This run uses the IHP SG13G2 PDK with a modified .lib file. The gates' delay, capacitance and power values were changed, so the results differ from those of the original IHP SG13G2. The other PDK files (.lef, .gds, wire RC) are unchanged.

`src/rtl/v_inst_queue_pkg.sv`:
```
// Shared types and constants for the vector instruction queue.
// Holds vector opcodes, default sizes, queue state and legality check.
package v_inst_queue_pkg;

   localparam int VIQ_DEPTH = 4;
   localparam int VIQ_XLEN  = 64;
   localparam int VIQ_IW    = 32;

   localparam logic [6:0] OP_VARITH = 7'b1010111;
   localparam logic [6:0] OP_VLOAD  = 7'b0000111;
   localparam logic [6:0] OP_VSTORE = 7'b0100111;

   typedef enum logic [1:0] {
      IQ_EMPTY,
      IQ_PARTIAL,
      IQ_FULL
   } iq_state_e;

   function automatic logic is_vec_op(
      input logic [6:0] op
   );
      return (op == OP_VARITH) ||
             (op == OP_VLOAD)  ||
             (op == OP_VSTORE);
   endfunction

endpackage

```
`src/rtl/v_iq_fifo.sv`:
```
// Storage array for the vector instruction queue, no reset on contents.
// Ports: clk, wr_en/wr_idx/wr_data write side, rd_idx/rd_data async read.
module v_iq_fifo #(
   parameter int DEPTH = 4,
   parameter int W     = 96,
   localparam int AW   = $clog2(DEPTH)
) (
   input  logic          clk,
   input  logic          wr_en,
   input  logic [AW-1:0] wr_idx,
   input  logic [W-1:0]  wr_data,
   input  logic [AW-1:0] rd_idx,
   output logic [W-1:0]  rd_data
);

   logic [W-1:0] mem [DEPTH];

   always_ff @(posedge clk) begin
      if (wr_en) begin
         mem[wr_idx] <= wr_data;
      end
   end

   assign rd_data = mem[rd_idx];

endmodule

```
`src/rtl/v_inst_queue.sv`:
```
// Vector dispatch queue: in-order {inst, rs1} buffer toward vector core.
// Ports: clk, rst (async low), flush_i, in_* push side, out_* pop side,
// count_o, idle_o, err_o. Optional same-cycle bypass: V_IQ_BYPASS_EN.
module v_inst_queue
   import v_inst_queue_pkg::*;
#(
   parameter int DEPTH = VIQ_DEPTH,
   parameter int XLEN  = VIQ_XLEN,
   parameter int IW    = VIQ_IW,
   localparam int AW   = $clog2(DEPTH)
) (
   input  logic            clk,
   input  logic            rst,
   input  logic            flush_i,
   input  logic            in_valid_i,
   output logic            in_ready_o,
   input  logic [IW-1:0]   in_inst_i,
   input  logic [XLEN-1:0] in_rs1_i,
   output logic            out_valid_o,
   input  logic            out_ready_i,
   output logic [IW-1:0]   out_inst_o,
   output logic [XLEN-1:0] out_rs1_o,
   output logic [AW:0]     count_o,
   output logic            idle_o,
   output logic            err_o
);

   localparam int W = IW + XLEN;

   logic [AW:0]   rd_q;
   logic [AW:0]   wr_q;
   logic          err_q;
   iq_state_e     state;
   logic          empty;
   logic          full;
   logic          legal;
   logic          hs;
   logic          push;
   logic          pop;
   logic          byp;
   logic          byp_take;
   logic [W-1:0]  rd_data;

   assign empty = (rd_q == wr_q);
   assign full  = (rd_q[AW-1:0] == wr_q[AW-1:0]) &&
                  (rd_q[AW] != wr_q[AW]);

   always_comb begin
      state = IQ_PARTIAL;
      if (empty) begin
         state = IQ_EMPTY;
      end else if (full) begin
         state = IQ_FULL;
      end
   end

   assign legal = is_vec_op(in_inst_i[6:0]);

   // rst gates ready so the source sees 0 for the whole reset window.
   assign in_ready_o = rst && (state != IQ_FULL) && !flush_i;
   assign hs         = in_valid_i && in_ready_o;

`ifdef V_IQ_BYPASS_EN
   assign byp      = (state == IQ_EMPTY) && !flush_i &&
                     in_valid_i && legal;
   assign byp_take = byp && out_ready_i;
`else
   assign byp      = 1'b0;
   assign byp_take = 1'b0;
`endif

   // A bypassed entry consumed this cycle is never written.
   assign push = hs && legal && !byp_take;
   assign pop  = (state != IQ_EMPTY) && out_ready_i;

   v_iq_fifo #(
      .DEPTH (DEPTH),
      .W     (W)
   ) u_fifo (
      .clk     (clk),
      .wr_en   (push && !flush_i),
      .wr_idx  (wr_q[AW-1:0]),
      .wr_data ({in_rs1_i, in_inst_i}),
      .rd_idx  (rd_q[AW-1:0]),
      .rd_data (rd_data)
   );

   always_comb begin
      out_valid_o = 1'b0;
      out_inst_o  = '0;
      out_rs1_o   = '0;
      if (state != IQ_EMPTY) begin
         out_valid_o = 1'b1;
         out_inst_o  = rd_data[IW-1:0];
         out_rs1_o   = rd_data[W-1:IW];
      end else if (byp) begin
         out_valid_o = 1'b1;
         out_inst_o  = in_inst_i;
         out_rs1_o   = in_rs1_i;
      end
   end

   always_ff @(posedge clk or negedge rst) begin
      if (!rst) begin
         rd_q  <= '0;
         wr_q  <= '0;
         err_q <= 1'b0;
      end else begin
         err_q <= hs && !legal;
         if (flush_i) begin
            rd_q <= '0;
            wr_q <= '0;
         end else begin
            if (push) begin
               wr_q <= wr_q + 1'b1;
            end
            if (pop) begin
               rd_q <= rd_q + 1'b1;
            end
         end
      end
   end

   assign count_o = wr_q - rd_q;
   assign idle_o  = empty && !in_valid_i;
   assign err_o   = err_q;

endmodule

```
`config.mk`:
```
export PLATFORM = ihp-sg13g2
export DESIGN_NAME = v_inst_queue
export DESIGN_NICKNAME = d
export VERILOG_FILES = /design/src/rtl/v_inst_queue_pkg.sv /design/src/rtl/v_iq_fifo.sv /design/src/rtl/v_inst_queue.sv
export SDC_FILE = /design/constraint.sdc
export NUM_CORES = 1
export LEC_CHECK = 0
export ABC_CLOCK_PERIOD_IN_PS = 2650
export BUFFER_PORTS_ARGS = -buffer_cell sg13g2_buf_2
export CORE_MARGIN = 30
export CORE_UTILIZATION = 55
export DETAILED_ROUTE_END_ITERATION = 6
export GPL_TIMING_DRIVEN = 0
export LIB_FILES = /design/modified/sg13g2_stdcell_typ_1p20V_25C.lib
export PLACE_DENSITY = 0.78
export SYNTH_ARGS = -nofsm -noshare
export SYNTH_HDL_FRONTEND = slang
export SYNTH_SLANG_ARGS = --single-unit
```
`constraint.sdc`:
```
create_clock -name clk -period 2.65 [get_ports clk]
set_clock_uncertainty 0.15 [all_clocks]
set_input_delay 0.3975 -clock clk [delete_from_list [all_inputs] [get_ports clk]]
set_output_delay 0.3975 -clock clk [all_outputs]
set_load 0.01 [all_outputs]
```
`ihp-sg13g2_excerpts/config.mk`:
```
# Some lines of ihp-sg13g2/config.mk
# The design's config.mk overrides what is set with ?=.
export DONT_USE_CELLS += \
sg13g2_lgcp_1 \
sg13g2_sighold \
sg13g2_slgcp_1 \
sg13g2_dfrbp_2
export IO_PLACER_V ?= Metal2
export IO_PLACER_H ?= Metal3
export MIN_ROUTING_LAYER    ?= Metal2
export MAX_ROUTING_LAYER    ?= Metal5
```
`ihp-sg13g2_excerpts/tech.lef`:
```
# Some lines of ihp-sg13g2/lef/sg13g2_tech.lef
LAYER Metal2
  TYPE ROUTING ;
  DIRECTION VERTICAL ;
  PITCH 0.48 ;
  WIDTH 0.20 ;
END Metal2
LAYER Metal3
  TYPE ROUTING ;
  DIRECTION HORIZONTAL ;
  PITCH 0.42 ;
  WIDTH 0.20 ;
END Metal3
LAYER Metal4
  TYPE ROUTING ;
  DIRECTION VERTICAL ;
  PITCH 0.48 ;
  WIDTH 0.20 ;
END Metal4
LAYER Metal5
  TYPE ROUTING ;
  DIRECTION HORIZONTAL ;
  PITCH 0.42 ;
  WIDTH 0.20 ;
END Metal5
# Some lines of ihp-sg13g2/lef/sg13g2_stdcell.lef
SITE CoreSite
  CLASS CORE ;
  SIZE 0.48 BY 3.78 ;
END CoreSite
```
`ihp-sg13g2_excerpts/setRC.tcl`:
```
# Some lines of ihp-sg13g2/setRC.tcl
# Resistance in kohm and capacitance in pF, per um of wire. Final timing uses extracted values instead.
set_layer_rc -layer Metal2 -resistance 2.53519E-03 -capacitance 1.69121E-04
set_layer_rc -layer Metal3 -resistance 1.54329E-03 -capacitance 1.82832E-04
set_layer_rc -layer Metal4 -resistance 6.31424E-04 -capacitance 1.66454E-04
set_layer_rc -layer Metal5 -resistance 6.84051E-04 -capacitance 8.57431E-05
set_wire_rc -signal -resistance 2.07259E-03 -capacitance 1.73072E-04
set_wire_rc -clock -resistance 2.48603E-03 -capacitance 1.44812E-04
```
`ihp-sg13g2_excerpts/modified/cells.lib`:
```
/* modified .lib (not the original values) */
/* Excerpt of the modified library that the flow read. Cells: for some kinds of gate, the type with
   the most total area after synthesis of run 1. Some cells of the worst setup path after layout of
   run 1 are included. Some of that path's arcs have their delay table, with only the index points
   near the path's slews and loads. Of an arc's conditions, only those that set its delay on the
   path are kept. The other tables are samples, cut to their first index points. Everything else is
   left out. */
/* /design/modified/sg13g2_stdcell_typ_1p20V_25C.lib (modified) */
library (sg13g2_stdcell_typ_1p20V_25C) {
  delay_model : table_lookup;
  capacitive_load_unit (1,pf);
  leakage_power_unit : "1pW";
  time_unit : "1ns";
  voltage_unit : "1V";
  nom_voltage : 1.2;
  power_lut_template (POWER_7x7ds1) {
    variable_1 : input_transition_time;
    variable_2 : total_output_net_capacitance;
  }
  lu_table_template (TIMING_DELAY_7x7ds1) {
    variable_1 : input_net_transition;
    variable_2 : total_output_net_capacitance;
  }
  power_lut_template (passive_POWER_7x1ds1) {
    variable_1 : input_transition_time;
  }
  cell (sg13g2_a21oi_1) {
    area : 9.072;
    cell_leakage_power : 145.386;
    pin (Y) {
      direction : "output";
      function : "!((A1*A2)+B1)";
      max_capacitance : 0.3;
      timing () {
        related_pin : "A1";
        timing_sense : negative_unate;
        timing_type : combinational;
        cell_rise (TIMING_DELAY_7x7ds1) {
          index_1 ("0.0186, 0.0966");
          index_2 ("0.001, 0.0234");
          values ( \
            "0.0384664, 0.146536", \
            "0.0595712, 0.173153" \
          );
        }
      }
    }
    pin (A1) {
      direction : "input";
      capacitance : 0.00283308;
      rise_capacitance : 0.00280676;
      fall_capacitance : 0.0028594;
    }
    pin (A2) {
      direction : "input";
      capacitance : 0.00286652;
      rise_capacitance : 0.00291007;
      fall_capacitance : 0.00282297;
    }
    pin (B1) {
      direction : "input";
      capacitance : 0.00270559;
      rise_capacitance : 0.00277187;
      fall_capacitance : 0.00263932;
    }
  }
  cell (sg13g2_and2_1) {
    area : 9.072;
    cell_leakage_power : 132.106;
    pin (X) {
      direction : "output";
      function : "(A*B)";
      max_capacitance : 0.3;
      internal_power () {
        related_pin : "B";
        rise_power (POWER_7x7ds1) {
          index_1 ("0.0186, 0.0966");
          index_2 ("0.001, 0.0234");
          values ( \
            "0.0061981, 0.00651733", \
            "0.00600255, 0.00628832" \
          );
        }
      }
    }
    pin (A) {
      direction : "input";
      capacitance : 0.00256799;
      rise_capacitance : 0.00256981;
      fall_capacitance : 0.00256615;
    }
    pin (B) {
      direction : "input";
      capacitance : 0.00256148;
      rise_capacitance : 0.00261539;
      fall_capacitance : 0.00250757;
    }
  }
  cell (sg13g2_and4_1) {
    area : 14.5152;
    pin (X) {
      direction : "output";
      function : "(A*B*C*D)";
      max_capacitance : 0.3;
      timing () {
        related_pin : "D";
        timing_sense : positive_unate;
        timing_type : combinational;
        cell_rise (TIMING_DELAY_7x7ds1) {
          index_1 ("0.0186, 0.0966");
          index_2 ("0.001, 0.0234, 0.039");
          values ( \
            "0.162016, 0.258117, 0.310929", \
            "0.194438, 0.290984, 0.343648" \
          );
        }
      }
    }
    pin (A) {
      direction : "input";
      capacitance : 0.00239347;
      rise_capacitance : 0.00237996;
      fall_capacitance : 0.00240697;
    }
    pin (B) {
      direction : "input";
      capacitance : 0.00252075;
      rise_capacitance : 0.00255556;
      fall_capacitance : 0.00248592;
    }
    pin (C) {
      direction : "input";
      capacitance : 0.0025161;
      rise_capacitance : 0.00256032;
      fall_capacitance : 0.00247188;
    }
    pin (D) {
      direction : "input";
      capacitance : 0.00252414;
      rise_capacitance : 0.00257789;
      fall_capacitance : 0.00247038;
    }
  }
  cell (sg13g2_buf_1) {
    area : 7.2576;
    pin (X) {
      direction : "output";
      function : "A";
      max_capacitance : 0.3;
      timing () {
        related_pin : "A";
        timing_sense : positive_unate;
        timing_type : combinational;
        cell_rise (TIMING_DELAY_7x7ds1) {
          index_1 ("0.0186, 0.0966");
          index_2 ("0.039, 0.0648, 0.108, 0.18");
          values ( \
            "0.154124, 0.223894, 0.34044, 0.534681", \
            "0.187089, 0.256749, 0.373473, 0.567621" \
          );
        }
      }
    }
    pin (A) {
      direction : "input";
      capacitance : 0.0026029;
      rise_capacitance : 0.00263664;
      fall_capacitance : 0.00256916;
    }
  }
  cell (sg13g2_buf_16) {
    area : 45.36;
    cell_leakage_power : 1648.61;
    pin (X) {
      direction : "output";
      function : "A";
      max_capacitance : 4.8;
    }
    pin (A) {
      direction : "input";
      capacitance : 0.0196074;
      rise_capacitance : 0.0199362;
      fall_capacitance : 0.0192786;
    }
  }
  cell (sg13g2_dfrbpq_1) {
    area : 48.9888;
    cell_leakage_power : 750.459;
    pin (Q) {
      direction : "output";
      function : "IQ";
      max_capacitance : 0.3;
      timing () {
        related_pin : "CLK";
        timing_sense : non_unate;
        timing_type : rising_edge;
        cell_rise (TIMING_DELAY_7x7ds1) {
          index_1 ("0.0186, 0.0966, 0.174");
          index_2 ("0.001, 0.0234");
          values ( \
            "0.161001, 0.228203", \
            "0.199699, 0.267493", \
            "0.226139, 0.293807" \
          );
        }
      }
    }
    pin (CLK) {
      direction : "input";
      capacitance : 0.00329592;
      rise_capacitance : 0.00353353;
      fall_capacitance : 0.00301871;
      internal_power () {
        rise_power (passive_POWER_7x1ds1) {
          index_1 ("0.0186, 0.0966");
          values ( \
            "0.0102735, 0.00991427" \
          );
        }
      }
    }
    pin (D) {
      direction : "input";
      capacitance : 0.00168935;
      rise_capacitance : 0.00167734;
      fall_capacitance : 0.00170137;
    }
    pin (RESET_B) {
      direction : "input";
      capacitance : 0.00605313;
      rise_capacitance : 0.00606494;
      fall_capacitance : 0.00604327;
    }
    ff (IQ,IQN) {
      clear : "RESET_B'";
      clocked_on : "CLK";
      next_state : "D";
    }
  }
  cell (sg13g2_inv_1) {
    area : 5.4432;
    cell_leakage_power : 122.856;
    pin (Y) {
      direction : "output";
      function : "!(A)";
      max_capacitance : 0.3;
      timing () {
        related_pin : "A";
        timing_sense : negative_unate;
        timing_type : combinational;
        cell_rise (TIMING_DELAY_7x7ds1) {
          index_1 ("0.0186, 0.0966");
          index_2 ("0.001, 0.0234, 0.039");
          values ( \
            "0.0199478, 0.08235, 0.124293", \
            "0.0386384, 0.123558, 0.167172" \
          );
        }
      }
    }
    pin (A) {
      direction : "input";
      capacitance : 0.00372769;
      rise_capacitance : 0.00379496;
      fall_capacitance : 0.00366042;
    }
  }
  cell (sg13g2_mux2_1) {
    area : 18.144;
    cell_leakage_power : 275.9;
    pin (X) {
      direction : "output";
      function : "(!S*A0)+(S*A1)";
      max_capacitance : 0.3;
      timing () {
        related_pin : "S";
        timing_sense : negative_unate;
        timing_type : combinational;
        when : "(A0 * !A1)";
        cell_fall (TIMING_DELAY_7x7ds1) {
          index_1 ("0.0966, 0.174, 0.3294");
          index_2 ("0.001, 0.0234");
          values ( \
            "0.149633, 0.207057", \
            "0.168141, 0.225463", \
            "0.19469, 0.252094" \
          );
        }
      }
      internal_power () {
        related_pin : "S";
        rise_power (POWER_7x7ds1) {
          index_1 ("0.0186, 0.0966");
          index_2 ("0.001, 0.0234, 0.039");
          values ( \
            "0.00798756, 0.00832249, 0.00834669", \
            "0.00790718, 0.00822512, 0.00827651" \
          );
        }
      }
    }
    pin (A0) {
      direction : "input";
      capacitance : 0.00333666;
      rise_capacitance : 0.00338761;
      fall_capacitance : 0.0032857;
    }
    pin (A1) {
      direction : "input";
      capacitance : 0.00346153;
      rise_capacitance : 0.00351228;
      fall_capacitance : 0.00341078;
    }
    pin (S) {
      direction : "input";
      capacitance : 0.00606037;
      rise_capacitance : 0.00611591;
      fall_capacitance : 0.00600484;
    }
  }
  cell (sg13g2_nand3_1) {
    area : 9.072;
    pin (Y) {
      direction : "output";
      function : "!(A*B*C)";
      max_capacitance : 0.3;
      timing () {
        related_pin : "C";
        timing_sense : negative_unate;
        timing_type : combinational;
        cell_fall (TIMING_DELAY_7x7ds1) {
          index_1 ("0.0186, 0.0966, 0.174");
          index_2 ("0.001, 0.0234, 0.039");
          values ( \
            "0.0542935, 0.182887, 0.271171", \
            "0.0787483, 0.212575, 0.301331", \
            "0.0948945, 0.237674, 0.3276" \
          );
        }
      }
    }
    pin (A) {
      direction : "input";
      capacitance : 0.00388769;
      rise_capacitance : 0.00393625;
      fall_capacitance : 0.00383913;
    }
    pin (B) {
      direction : "input";
      capacitance : 0.00406281;
      rise_capacitance : 0.00420513;
      fall_capacitance : 0.00392049;
    }
    pin (C) {
      direction : "input";
      capacitance : 0.00402188;
      rise_capacitance : 0.00418534;
      fall_capacitance : 0.00385842;
    }
  }
  cell (sg13g2_nand4_1) {
    area : 10.8864;
    cell_leakage_power : 97.9818;
    pin (Y) {
      direction : "output";
      function : "!(A*B*C*D)";
      max_capacitance : 0.3;
    }
    pin (A) {
      direction : "input";
      capacitance : 0.00387589;
      rise_capacitance : 0.00391833;
      fall_capacitance : 0.00383343;
    }
    pin (B) {
      direction : "input";
      capacitance : 0.00406396;
      rise_capacitance : 0.00419442;
      fall_capacitance : 0.00393348;
    }
    pin (C) {
      direction : "input";
      capacitance : 0.00408924;
      rise_capacitance : 0.00423687;
      fall_capacitance : 0.00394162;
    }
    pin (D) {
      direction : "input";
      capacitance : 0.00404911;
      rise_capacitance : 0.00421371;
      fall_capacitance : 0.00388452;
    }
  }
  cell (sg13g2_nor2b_1) {
    area : 9.072;
    cell_leakage_power : 153.704;
    pin (Y) {
      direction : "output";
      function : "!(A+!B_N)";
      max_capacitance : 0.3;
    }
    pin (A) {
      direction : "input";
      capacitance : 0.00339124;
      rise_capacitance : 0.00347696;
      fall_capacitance : 0.00330551;
    }
    pin (B_N) {
      direction : "input";
      capacitance : 0.00262848;
      rise_capacitance : 0.00266351;
      fall_capacitance : 0.00259346;
    }
  }
  cell (sg13g2_nor4_2) {
    area : 21.7728;
    pin (Y) {
      direction : "output";
      function : "!(A+B+C+D)";
      max_capacitance : 0.6;
      timing () {
        related_pin : "D";
        timing_sense : negative_unate;
        timing_type : combinational;
        cell_rise (TIMING_DELAY_7x7ds1) {
          index_1 ("0.174, 0.3294, 0.6408");
          index_2 ("0.001, 0.0468");
          values ( \
            "0.0783075, 0.294627", \
            "0.0970567, 0.337792", \
            "0.124576, 0.414967" \
          );
        }
      }
    }
    pin (A) {
      direction : "input";
      capacitance : 0.0066803;
      rise_capacitance : 0.00660313;
      fall_capacitance : 0.00675746;
    }
    pin (B) {
      direction : "input";
      capacitance : 0.00663191;
      rise_capacitance : 0.00661178;
      fall_capacitance : 0.00665202;
    }
    pin (C) {
      direction : "input";
      capacitance : 0.00657959;
      rise_capacitance : 0.00661217;
      fall_capacitance : 0.00654701;
    }
    pin (D) {
      direction : "input";
      capacitance : 0.00641941;
      rise_capacitance : 0.00663367;
      fall_capacitance : 0.00620514;
    }
  }
  cell (sg13g2_o21ai_1) {
    area : 9.072;
    cell_leakage_power : 186.161;
    pin (Y) {
      direction : "output";
      function : "!((A1+A2)*B1)";
      max_capacitance : 0.3;
      timing () {
        related_pin : "A1";
        timing_sense : negative_unate;
        timing_type : combinational;
        cell_rise (TIMING_DELAY_7x7ds1) {
          index_1 ("0.0186, 0.0966, 0.174");
          index_2 ("0.001, 0.0234, 0.039");
          values ( \
            "0.0802098, 0.268352, 0.397181", \
            "0.114418, 0.307238, 0.436406", \
            "0.136661, 0.340518, 0.470159" \
          );
        }
      }
    }
    pin (A1) {
      direction : "input";
      capacitance : 0.00374242;
      rise_capacitance : 0.00384524;
      fall_capacitance : 0.0036396;
    }
    pin (A2) {
      direction : "input";
      capacitance : 0.00370807;
      rise_capacitance : 0.00391557;
      fall_capacitance : 0.00350056;
    }
    pin (B1) {
      direction : "input";
      capacitance : 0.00356269;
      rise_capacitance : 0.00366258;
      fall_capacitance : 0.0034628;
    }
  }
  cell (sg13g2_or2_1) {
    area : 9.072;
    cell_leakage_power : 209.109;
    pin (X) {
      direction : "output";
      function : "(A+B)";
      max_capacitance : 0.3;
      timing () {
        related_pin : "A";
        timing_sense : positive_unate;
        timing_type : combinational;
        cell_rise (TIMING_DELAY_7x7ds1) {
          index_1 ("0.0186, 0.0966");
          index_2 ("0.001, 0.0234, 0.039");
          values ( \
            "0.052421, 0.113777, 0.15417", \
            "0.0869833, 0.148826, 0.189268" \
          );
        }
      }
    }
    pin (A) {
      direction : "input";
      capacitance : 0.00293781;
      rise_capacitance : 0.00292657;
      fall_capacitance : 0.00294905;
    }
    pin (B) {
      direction : "input";
      capacitance : 0.00273357;
      rise_capacitance : 0.00279526;
      fall_capacitance : 0.00267187;
    }
  }
  cell (sg13g2_tiehi) {
    area : 7.2576;
    cell_leakage_power : 55.1628;
    pin (L_HI) {
      direction : "output";
      function : "1";
    }
  }
  cell (sg13g2_xnor2_1) {
    area : 14.5152;
    cell_leakage_power : 249.302;
    pin (Y) {
      direction : "output";
      function : "!(A^B)";
      max_capacitance : 0.3;
      timing () {
        related_pin : "A";
        timing_sense : non_unate;
        timing_type : combinational;
        cell_rise (TIMING_DELAY_7x7ds1) {
          index_1 ("0.0186, 0.0966, 0.174");
          index_2 ("0.001, 0.0234, 0.039");
          values ( \
            "0.0380773, 0.13049, 0.193443", \
            "0.0573565, 0.153008, 0.216215", \
            "0.069333, 0.172457, 0.23621" \
          );
        }
      }
    }
    pin (A) {
      direction : "input";
      capacitance : 0.00584666;
      rise_capacitance : 0.00588118;
      fall_capacitance : 0.00581214;
    }
    pin (B) {
      direction : "input";
      capacitance : 0.00529184;
      rise_capacitance : 0.00531399;
      fall_capacitance : 0.00526969;
    }
  }
}
```
(results with the modified .lib)
Use of the excerpt's cells after synthesis of run 1
cells by type
  cell                           number  total area (um2)
  dfrbpq_1                       391     19154.6
  mux2_1                         351     6368.5
  and2_1                         100     907.2
  buf_16                         11      499.0
  buf_1                          28      203.2
  xnor2_1                        6       87.1
  or2_1                          9       81.6
  nor2b_1                        8       72.6
  nand4_1                        4       43.5
  nor4_2                         2       43.5
  nand3_1                        3       27.2
  inv_1                          3       16.3
  and4_1                         1       14.5
  a21oi_1                        1       9.1
  o21ai_1                        1       9.1
  tiehi                          1       7.3
  types not in the excerpt (12)  181     4819.0
  all cells                      1101    32363.5

Slew, load and delay along the final worst setup path of run 1
Extracted parasitics: loads include the wires, and delays are computed at the effective capacitance, not at the whole load.

start of the path
  path kind = in2reg
  arrival at the input port = 0.3975 ns

arcs
  cell     pins    edge in and out  wire delay to the input (ns)  input transition (ns)  fanout  load (pF)  cell delay (ns)  arrival at the output (ns)
  buf_2    A -> X  rise -> rise     0.0001                        0.0002                 3       0.0312     0.0900           0.4875
  buf_1    A -> X  rise -> rise     0.0004                        0.0702                 8       0.0624     0.2379           0.7258
  and2_1   A -> X  rise -> rise     0.0006                        0.2502                 1       0.0039     0.1664           0.8929
  and4_1   D -> X  rise -> rise     0.0000                        0.0432                 2       0.0153     0.2336           1.1265
  nand3_1  C -> Y  rise -> fall     0.0002                        0.0982                 4       0.0290     0.2445           1.3713
  nor4_2   D -> Y  fall -> rise     0.0007                        0.2710                 1       0.0102     0.1367           1.5086
  buf_8    A -> X  rise -> rise     0.0000                        0.1285                 6       0.1090     0.1406           1.6493
  buf_16   A -> X  rise -> rise     0.0025                        0.0669                 3       0.0424     0.0846           1.7364
  buf_2    A -> X  rise -> rise     0.0003                        0.0254                 8       0.1413     0.2521           1.9888
  buf_16   A -> X  rise -> rise     0.0010                        0.2832                 3       0.0266     0.1440           2.1337
  buf_1    A -> X  rise -> rise     0.0006                        0.0322                 8       0.0744     0.2550           2.3894
  mux2_1   S -> X  rise -> fall     0.0009                        0.2970                 1       0.0063     0.2027           2.5929

at the end point
  arrival = 2.5930 ns
  data required time = 2.7174 ns
  slack = 0.1244 ns

(results with the modified .lib)
==> results.cfg, run 1 <==
[logic_synthesis]
yosys_most_used_dff = dfrbpq_1
ys_seq_elements = 391
mappedNetlistArea_sq_mm = 0.0324
ys.warnings.count = 1
syn_inst = 1101
syn_avg_cell_area_sq_um = 29.4
ys_seq_area_frac = 0.592
ys_types = 28

[clocking]
cts_hold_buffers = 0
path_clk_slew_ns = 0.03
cts-root-buf = buf_8
cts_max_path_buffers = 3
cts_tree = done
clk_latency_ns = 0.34
h-tree-depth = 3
numCtsBuffers = 58
cts.sinks = 391

[run]
max_cap_violations = 0

[detailed_routing]
wl_mm = 62.7
wire_per_inst_microns = 34.3
firstDrtPassIters = 4
ant_nets = 0
drtIter0Drc = 400
via_per_inst = 5.68
vias = 10400
drc_errors = 0

[critical_path]
crit_path_max_fanout = 8
reg2reg_setup_slack_ns = 0.37
crit_required_ns = 2.72
timing.rr.end = u_fifo.mem[3][80]
rr_worst_depth = 10
startpoint_type = input pin
critical_path_arrival_ns = 2.59
crit_path_end_kind = flip-flop
r2r-start = rd_q[0]
crit_type = input pin to flip-flop

[min_path]
hold_class = input pin to flip-flop
hold_end = wr_q[2]
hp-start = flush_i
whs_path_depth = 2

[floorplan]
placementRows = 64
ios = 204
nWellTaps = 0
fp.dieW_microns = 303
start_util = 0.553
die_h_microns = 303
core_sq_mm = 0.0585
design.die.area_sq_mm = 0.0916

[timing]
setup_tns_ns = 0
maxSlewHeadroom = 0.804
drv_fanout = 0
period_minus_slack_ns = 2.53
worst_pin_slew_ns = 0.492
finalHoldViolCount = 0
final_max_slew_viol_count = 0
rsz0062_at_grt = false
timing.fmax_mhz = 396
finalCritPeriodShare = 0.953
finalSetupViolCount = 0

[placement]
port_buffers = 201
hpwlAfterDp_mm = 48.5
gp_congestion = 0.522
dpl_cell_area_sq_mm = 0.0375

[status]
status = finished, final reports clean

[grt]
grt_usage = 0.0873
grt_pass1_vias = 11800
grt_util_metal2 = 0.211
grt_use_metal3 = 0.143
antenna_found_initial = 0
use_metal4 = 0.00175
busiest_layer = Metal2
overflow = 0
grt_max_degree = 9
grt_pass1_wl_mm = 92.2

[final_layout]
diodes = 0
layout.nets = 1921
drive_above_1_share = 0.194
finalInstanceArea_sq_mm = 0.0403
syn_to_final_growth_pct = 24.5
mostFrequentLayoutCells = dfrbpq_1 (391), tiehi (384), mux2_1 (351)
layout_commonest_cell = dfrbpq_1

[power]
power.density_mw_per_mm2 = 310
power_leakage_nw = 1530
ir_drop_mv = 6.51
## worst max path at each step
stage	start	endpoint	slack [ns]	depth (start not counted)
after floorplan	in_inst_i[6]	u_fifo.mem[0][17]	0.92	8
after global placement	rd_q[0]	out_rs1_o[56]	0.51	6
after detailed placement	rst	u_fifo.mem[0][37]	-0.53	12
after CTS	rd_q[0]	out_inst_o[4]	0.002	7
after global routing	rst	u_fifo.mem[0][26]	0.005	12
final	rst	u_fifo.mem[0][26]	0.12	12
## sequential cells by signal, summed over array words and instances (netlist names)
register    count
u_fifo.mem    384
rd_q            3
wr_q            3
err_o           1
## power by group
part           switching [mW]  internal, mW  total (mW)
clock                    1.91          2.64        4.55
combinational           0.185         0.157       0.343
sequential             0.0343          7.55        7.59
total                    2.13          10.3        12.5
## through the flow
stage	hold WS (ns)	std cells	setup slack (ns)	utilization	power (mW)
after floorplan	0.0977	1484	0.923	-	7.85
after global placement	0.107	1685	0.512	0.632	7.97
after detailed placement	0.108	1760	-0.529	0.641	7.98
after CTS	0.0410	1826	0.00232	0.688	12.5
after global routing	0.0361	1826	0.00483	0.689	12.7
final	0.0652	1826	0.124	0.689	12.5
## critical path, cell delays in order
cell and delay [ns]:
buf_2 0.09, buf_1 0.24, and2_1 0.17, and4_1 0.23, nand3_1 0.24, nor4_2 0.14
buf_8 0.14, buf_16 0.08, buf_2 0.25, buf_16 0.14, buf_1 0.25, mux2_1 0.20
## cell families (layout without fill, tap and decap cells)
logic type | count (synthesis) | in the layout | synth area share
XOR/XNOR | 10 | 10 | 0.00449
AND/OR/NAND/NOR | 148 | 148 | 0.0423
AO/OA/AOI/OAI | 2 | 2 | 0.000561
flip-flops | 391 | 391 | 0.592
other | 1 | 384 | 0.000224
buffers and inverters | 84 | 426 | 0.0397
multiplexers | 465 | 465 | 0.321
## repair_timing
item | 4_1_cts | 5_1_grt
setup buffers | 0 | 0
endpoints found under the setup margin | 72 | 75
resized for setup | 5 | 11
## metal layers
metal   routed length, microns  share of wire
Metal2                   33800           0.54
Metal3                   28100           0.45
Metal4                     773          0.012
Metal5                       3       0.000048
## cells in the mapped netlist (6+ instances only)
library cell	number	area share
and2_1	100	0.028
mux2_2	18	0.011
mux2_1	351	0.20
buf_1	28	0.0063
nor2_1	8	0.0018
buf_2	28	0.0078
dfrbpq_1	391	0.59
nor2b_1	8	0.0022
mux4_1	96	0.11
buf_8	12	0.0087
buf_16	11	0.015
or2_1	9	0.0025
xnor2_1	6	0.0027
## final cells by class
cell class	instances	area (sq um)
multi-input cells	625	11900
clock inverters	1	5.44
fillers	2457	18200
plain buffers	81	1270
inverters	3	16.3
clock buffers	65	2750
flip-flops and latches	391	19200
repair buffers	276	2400
tie cells	384	2790
No activity file was read; power rests on OpenSTA's default activity.
==> run 2: changes to the inputs <==
--- a/config.mk
+++ b/config.mk
@@ -7,7 +7,7 @@
 export LEC_CHECK = 0
 export ABC_CLOCK_PERIOD_IN_PS = 2650
 export BUFFER_PORTS_ARGS = -buffer_cell sg13g2_buf_2
-export CORE_MARGIN = 30
+export CORE_MARGIN = 22
 export CORE_UTILIZATION = 55
 export DETAILED_ROUTE_END_ITERATION = 6
 export GPL_TIMING_DRIVEN = 0
(results with the modified .lib)
==> run 2 against run 1 <==
  * Die area decreased by 10%
  * Flip-flop and latch count unchanged
  * Clock power about the same
  * Design area about the same
  * Maximum frequency decreased by 0.42%
  * Routed wire length decreased by 3.4%
  * Count of clock-buffer cells in the layout unchanged
  * Total power about the same
  * Combinational power about the same
  * Hold slack improved by 0.024 ns
  * Setup slack got worse by 0.011 ns
==> results.cfg, run 2 (same netlist as run 1, synthesis figures left out) <==
[status]
status = finished, final reports clean

[final_layout]
reg_top3 = u_fifo.mem x384, rd_q x3, wr_q x3
finalCoreUtilization = 0.698
mostFrequentLayoutCells = dfrbpq_1 (391), tiehi (384), mux2_1 (351)
fill_cells = 2377
finalInstanceArea_sq_mm = 0.0403
finalNonFillerCells = 1829
layout.nets = 1924
layout_commonest_cell = dfrbpq_1
drive_above_1_share = 0.193
largest_reg_flops = 384
diodes = 0
syn_to_final_growth_pct = 24.6
largest_register = u_fifo.mem

[detailed_routing]
wl_mm = 60.6
firstDrtPassIters = 4
wl_metal2_mm = 32.5
wire_per_inst_microns = 33.1
vias = 10300
wl_metal3_mm = 27.2
ant_nets = 0
drtIter0Drc = 336
wl_metal4_microns = 841
via_per_inst = 5.61
drc_errors = 0

[critical_path]
crit_required_ns = 2.72
crit_path_max_fanout = 8
crit_type = input pin to flip-flop
reg2reg_setup_slack_ns = 0.37
rr_worst_depth = 10
critical_path_arrival_ns = 2.60
startpoint_type = input pin
crit_path_end_kind = flip-flop

[timing]
timing.fmax_mhz = 394
finalHoldViolCount = 0
maxSlewHeadroom = 0.794
period_minus_slack_ns = 2.54
finalSetupViolCount = 0
rsz0062_at_grt = false
drv_fanout = 0
final_max_slew_viol_count = 0
worst_pin_slew_ns = 0.516
finalCritPeriodShare = 0.957

[power]
swShare = 0.171
seq_power_share = 0.608
power_mw = 12.5
power.density_mw_per_mm2 = 310
power_leakage_nw = 1480
switchingPower_mw = 2.14
p_int_mw = 10.3
ir_drop_mv = 5.40
p_clk_frac = 0.365
combPwrFrac = 0.027

[clocking]
cts_hold_buffers = 0
numCtsBuffers = 58
cts-root-buf = buf_8
cts_tree = done
cts.sinks = 391
path_clk_slew_ns = 0.03
h-tree-depth = 3
cts_max_path_buffers = 3
clk_latency_ns = 0.34

[min_path]
whs_path_depth = 2
hold_class = input pin to flip-flop

[grt]
grt_max_degree = 9
overflow = 0
grt_pass1_wl_mm = 89.7
antenna_found_initial = 0
grt_pass1_vias = 11700
grt_usage = 0.0959

[placement]
hpwlAfterDp_mm = 46.5
dpl_cell_area_sq_mm = 0.0375
post-place-cells = 1760
port_buffers = 201
gp_congestion = 0.517

[floorplan]
placementRows = 63
nWellTaps = 0
design.die.area_sq_mm = 0.0821
start_util = 0.561
ios = 204
fp.dieW_microns = 287
die_h_microns = 287
core_sq_mm = 0.0577

[run]
max_cap_violations = 0
## run 2: changes by cell type in the layout (fill, tap and decap cells not counted)
| cell | previous run | this run |
|---|---|---|
| buf_4 | 3 | 2 |
| buf_1 | 88 | 92 |
## run 2: worst paths after layout
kind	from	to
min	flush_i	wr_q[2]
max reg2reg	rd_q[0]	u_fifo.mem[3][80]
max	rst	u_fifo.mem[0][19]
max in group asynchronous	rst	wr_q[0]
min reg2reg	u_fifo.mem[2][3]	u_fifo.mem[2][3]
min in group asynchronous	rst	wr_q[2]
## run 2: routing by layer
layer | GRT usage | share of wire | up-vias
Metal4 | 0.000850 | 0.014 | 0
Metal5 | 0 | 0 | -
Metal3 | 0.157 | 0.45 | 80
Metal1 | - | - | 5514
Metal2 | 0.233 | 0.54 | 4660
## run 2: critical path, cell delays in order
cell and delay (ns):
buf_2 0.09, buf_1 0.22, and2_1 0.16, and4_1 0.23, nand3_1 0.24, nor4_2 0.14
buf_8 0.14, buf_16 0.09, buf_2 0.27, buf_16 0.15, buf_1 0.27, mux2_1 0.20
## run 2: cell type report
| type | instances | area (sq um) | area share |
|---|---|---|---|
| sequential | 391 | 19200 | 0.475 |
| inverter | 3 | 16.3 | 0.000405 |
| clock buffer | 65 | 2750 | 0.0683 |
| timing repair buffer | 279 | 2410 | 0.0599 |
| buffer | 81 | 1270 | 0.0315 |
| clock inverter | 1 | 5.44 | 0.000135 |
| multi-input combinational | 625 | 11900 | 0.296 |
| tie | 384 | 2790 | 0.0691 |
## run 2: power groups by stage
| stage | clock network (mW) | registers, mW | logic [mW] |
|---|---|---|---|
| after floorplan | 0 | 7.64 | 0.216 |
| after global placement | 0 | 7.65 | 0.320 |
| after detailed placement | 0 | 7.65 | 0.330 |
| after CTS | 4.60 | 7.58 | 0.333 |
| after global routing | 4.79 | 7.59 | 0.378 |
| final | 4.56 | 7.59 | 0.343 |
## run 2: timing repair
action,in CTS,in global routing
pin swaps,0,1
endpoints found under the hold margin,0,0
gates resized for setup,4,9
setup buffers,0,3
cloned,0,0
endpoints found under the setup margin,62,60
## run 2: metrics by stage
| stage | TNS [ns] | hold slack, ns | worst slack [ns] |
|---|---|---|---|
| 3_3_place_gp | 0 | 0.106 | 0.545 |
| 2_1_floorplan | 0 | 0.0977 | 0.923 |
| 5_1_grt | 0 | 0.0512 | 0.0224 |
| 4_1_cts | 0 | 0.0554 | 0.0109 |
| 3_5_place_dp | -28.63 | 0.111 | -0.516 |
| 6_report | 0 | 0.0887 | 0.114 |
==> run 3: changes to the inputs <==
--- a/config.mk
+++ b/config.mk
@@ -9,10 +9,12 @@
 export BUFFER_PORTS_ARGS = -buffer_cell sg13g2_buf_2
 export CORE_MARGIN = 22
 export CORE_UTILIZATION = 55
+export CTS_BUF_LIST = sg13g2_buf_8
+export CTS_CLUSTER_SIZE = 7
 export DETAILED_ROUTE_END_ITERATION = 6
 export GPL_TIMING_DRIVEN = 0
 export LIB_FILES = /design/modified/sg13g2_stdcell_typ_1p20V_25C.lib
-export PLACE_DENSITY = 0.78
+export PLACE_DENSITY = 0.77
 export SYNTH_ARGS = -nofsm -noshare
 export SYNTH_HDL_FRONTEND = slang
 export SYNTH_SLANG_ARGS = --single-unit
(results with the modified .lib)
==> run 3 against run 2 <==
  * Clock power shrank 33%
  * Largest cell class unchanged
  * Sequential power hardly changed
  * First-iteration DRC count is 11% higher
  * Die area is the same
  * Highest routed layer unchanged
  * Flip-flop and latch count is the same
  * Largest power group unchanged
  * Sequential share of layout area rose by 1.5 points
  * Maximum frequency is 1.1% higher
  * Total power down 12%
  * Via count increased by 0.32%
  * Non-clock buffer count is 1 higher
  * Final cell count hardly changed
  * Count of clock-buffer cells in the layout unchanged
==> results.cfg, run 3 (same netlist as run 1, synthesis figures left out) <==
[clocking]
path_clk_slew_ns = 0.03
cts_tree = done
h-tree-depth = 3
numCtsBuffers = 65
cts_max_path_buffers = 3
cts-root-buf = buf_8
cts_hold_buffers = 0
clk_latency_ns = 0.31
cts.sinks = 391

[final_layout]
largest_reg_flops = 384
layout_commonest_cell = dfrbpq_1
syn_to_final_growth_pct = 20.8
finalInstanceArea_sq_mm = 0.0391
mostFrequentLayoutCells = dfrbpq_1 (391), tiehi (384), mux2_1 (351)
diodes = 0
fill_cells = 2507
drive_above_1_share = 0.193
largest_register = u_fifo.mem
reg_top3 = u_fifo.mem x384, rd_q x3, wr_q x3
layout.nets = 1932

[timing]
period_minus_slack_ns = 2.51
drv_fanout = 0
maxSlewHeadroom = 0.798
finalCritPeriodShare = 0.946
timing.fmax_mhz = 399
final_max_slew_viol_count = 0
finalHoldViolCount = 0
worst_pin_slew_ns = 0.507
finalSetupViolCount = 0
rsz0062_at_grt = false
hold-worst-slack_ns = 0.115

[grt]
grt_pass1_wl_mm = 89.6
busiest_layer = Metal2
grt_util_metal2 = 0.234
grt_pass1_vias = 11600
overflow = 0
antenna_found_initial = 0
grt_max_degree = 9
use_metal4 = 0.00133
grt_use_metal3 = 0.157
grt_usage = 0.0961

[detailed_routing]
wl_mm = 60.7
vias = 10300
ant_nets = 0
drtIter0Drc = 372
drc_errors = 0
firstDrtPassIters = 4
via_per_inst = 5.62
wire_per_inst_microns = 33.2

[critical_path]
slowest_stage = buf_2
crit_chain = buf_2 -> buf_1 -> and2_1 -> and4_1 -> nand3_1 -> buf_4 -> nor4_2 -> buf_8 -> buf_16 -> buf_2 -> buf_16 -> buf_1 -> mux2_1
crit_path_max_fanout = 8
startpoint_type = input pin
reg2reg_setup_slack_ns = 0.35
crit_path_end_kind = flip-flop
crit_type = input pin to flip-flop
crit_required_ns = 2.68
slowest_delay_ns = 0.27
critical_path_arrival_ns = 2.54

[power]
power.density_mw_per_mm2 = 281
ir_drop_mv = 5.98
power_leakage_nw = 1500

[status]
status = finished, final reports clean

[placement]
gp_congestion = 0.523
hpwlAfterDp_mm = 46.6
port_buffers = 201
dpl_cell_area_sq_mm = 0.0375

[floorplan]
start_util = 0.561
core_sq_mm = 0.0577
design.die.area_sq_mm = 0.0821
placementRows = 63
fp.dieW_microns = 287
die_h_microns = 287
ios = 204
nWellTaps = 0

[run]
max_cap_violations = 0

[min_path]
hold_class = flip-flop to flip-flop
-- run 3: changes by cell type in the layout (fill, tap and decap cells not counted), sizes merged --
| cell | previous run | this run |
|---|---|---|
| buf | 425 | 426 |
-- run 3: cell type report --
| cell class | count | area, sq um | area share |
|---|---|---|---|
| clock inverter | 1 | 5.44 | 0.000139 |
| sequential | 391 | 19200 | 0.490 |
| multi-input combinational | 625 | 11900 | 0.305 |
| inverter | 3 | 16.3 | 0.000418 |
| tie | 384 | 2790 | 0.0713 |
| timing repair buffer | 280 | 2430 | 0.0621 |
| clock buffer | 65 | 1530 | 0.0392 |
| buffer | 81 | 1270 | 0.0324 |
-- run 3: final timing paths --
| check | startpoint | to | cells past startpoint |
|---|---|---|---|
| worst max-delay path | rst | u_fifo.mem[0][35] | 13 |
| worst min-delay path | u_fifo.mem[0][3] | u_fifo.mem[0][3] | 1 |
| worst max register to register | wr_q[0] | u_fifo.mem[3][88] | 10 |
| worst min register to register | u_fifo.mem[0][3] | u_fifo.mem[0][3] | 1 |
| max in group asynchronous | rst | rd_q[2] | 2 |
| min in group asynchronous | rst | wr_q[2] | 1 |
-- run 3: critical path, delay by kind of cell --
family	cells	cell delay, ns
buf+inv	8	1.33
mux	1	0.20
simple gates	4	0.61
-- run 3: power breakdown --
group / internal [mW] / total (mW) / switching (mW)
registers: 7.54 / 7.58 / 0.0337
clock network: 1.44 / 3.07 / 1.62
logic: 0.158 / 0.345 / 0.187
-- run 3: per-stage QoR --
| step | power, mW | utilization | setup TNS [ns] | cells | worst slack (ns) |
|---|---|---|---|---|---|
| floorplan | 7.85 | - | 0 | 1484 | 0.923 |
| global placement | 7.97 | 0.640 | 0 | 1685 | 0.567 |
| detailed placement | 7.98 | 0.650 | -32.51 | 1760 | -0.528 |
| CTS | 11.0 | 0.677 | 0 | 1826 | 0.00451 |
| global route | 11.2 | 0.678 | 0 | 1830 | 0.0114 |
| finish | 11.0 | 0.678 | 0 | 1830 | 0.143 |
-- run 3: repair_timing --
action	CTS	global route
gates resized for setup	3	10
setup buffers	0	4
endpoints found under the hold margin	0	0
pin swaps	0	2
endpoints found under the setup margin	61	88
-- run 3: routing by layer --
layer | wire, microns | up-vias
Metal1 | - | 5525
Metal2 | 32800 | 4683
Metal3 | 27200 | 79
Metal4 | 768 | 0
Metal5 | 0 | -
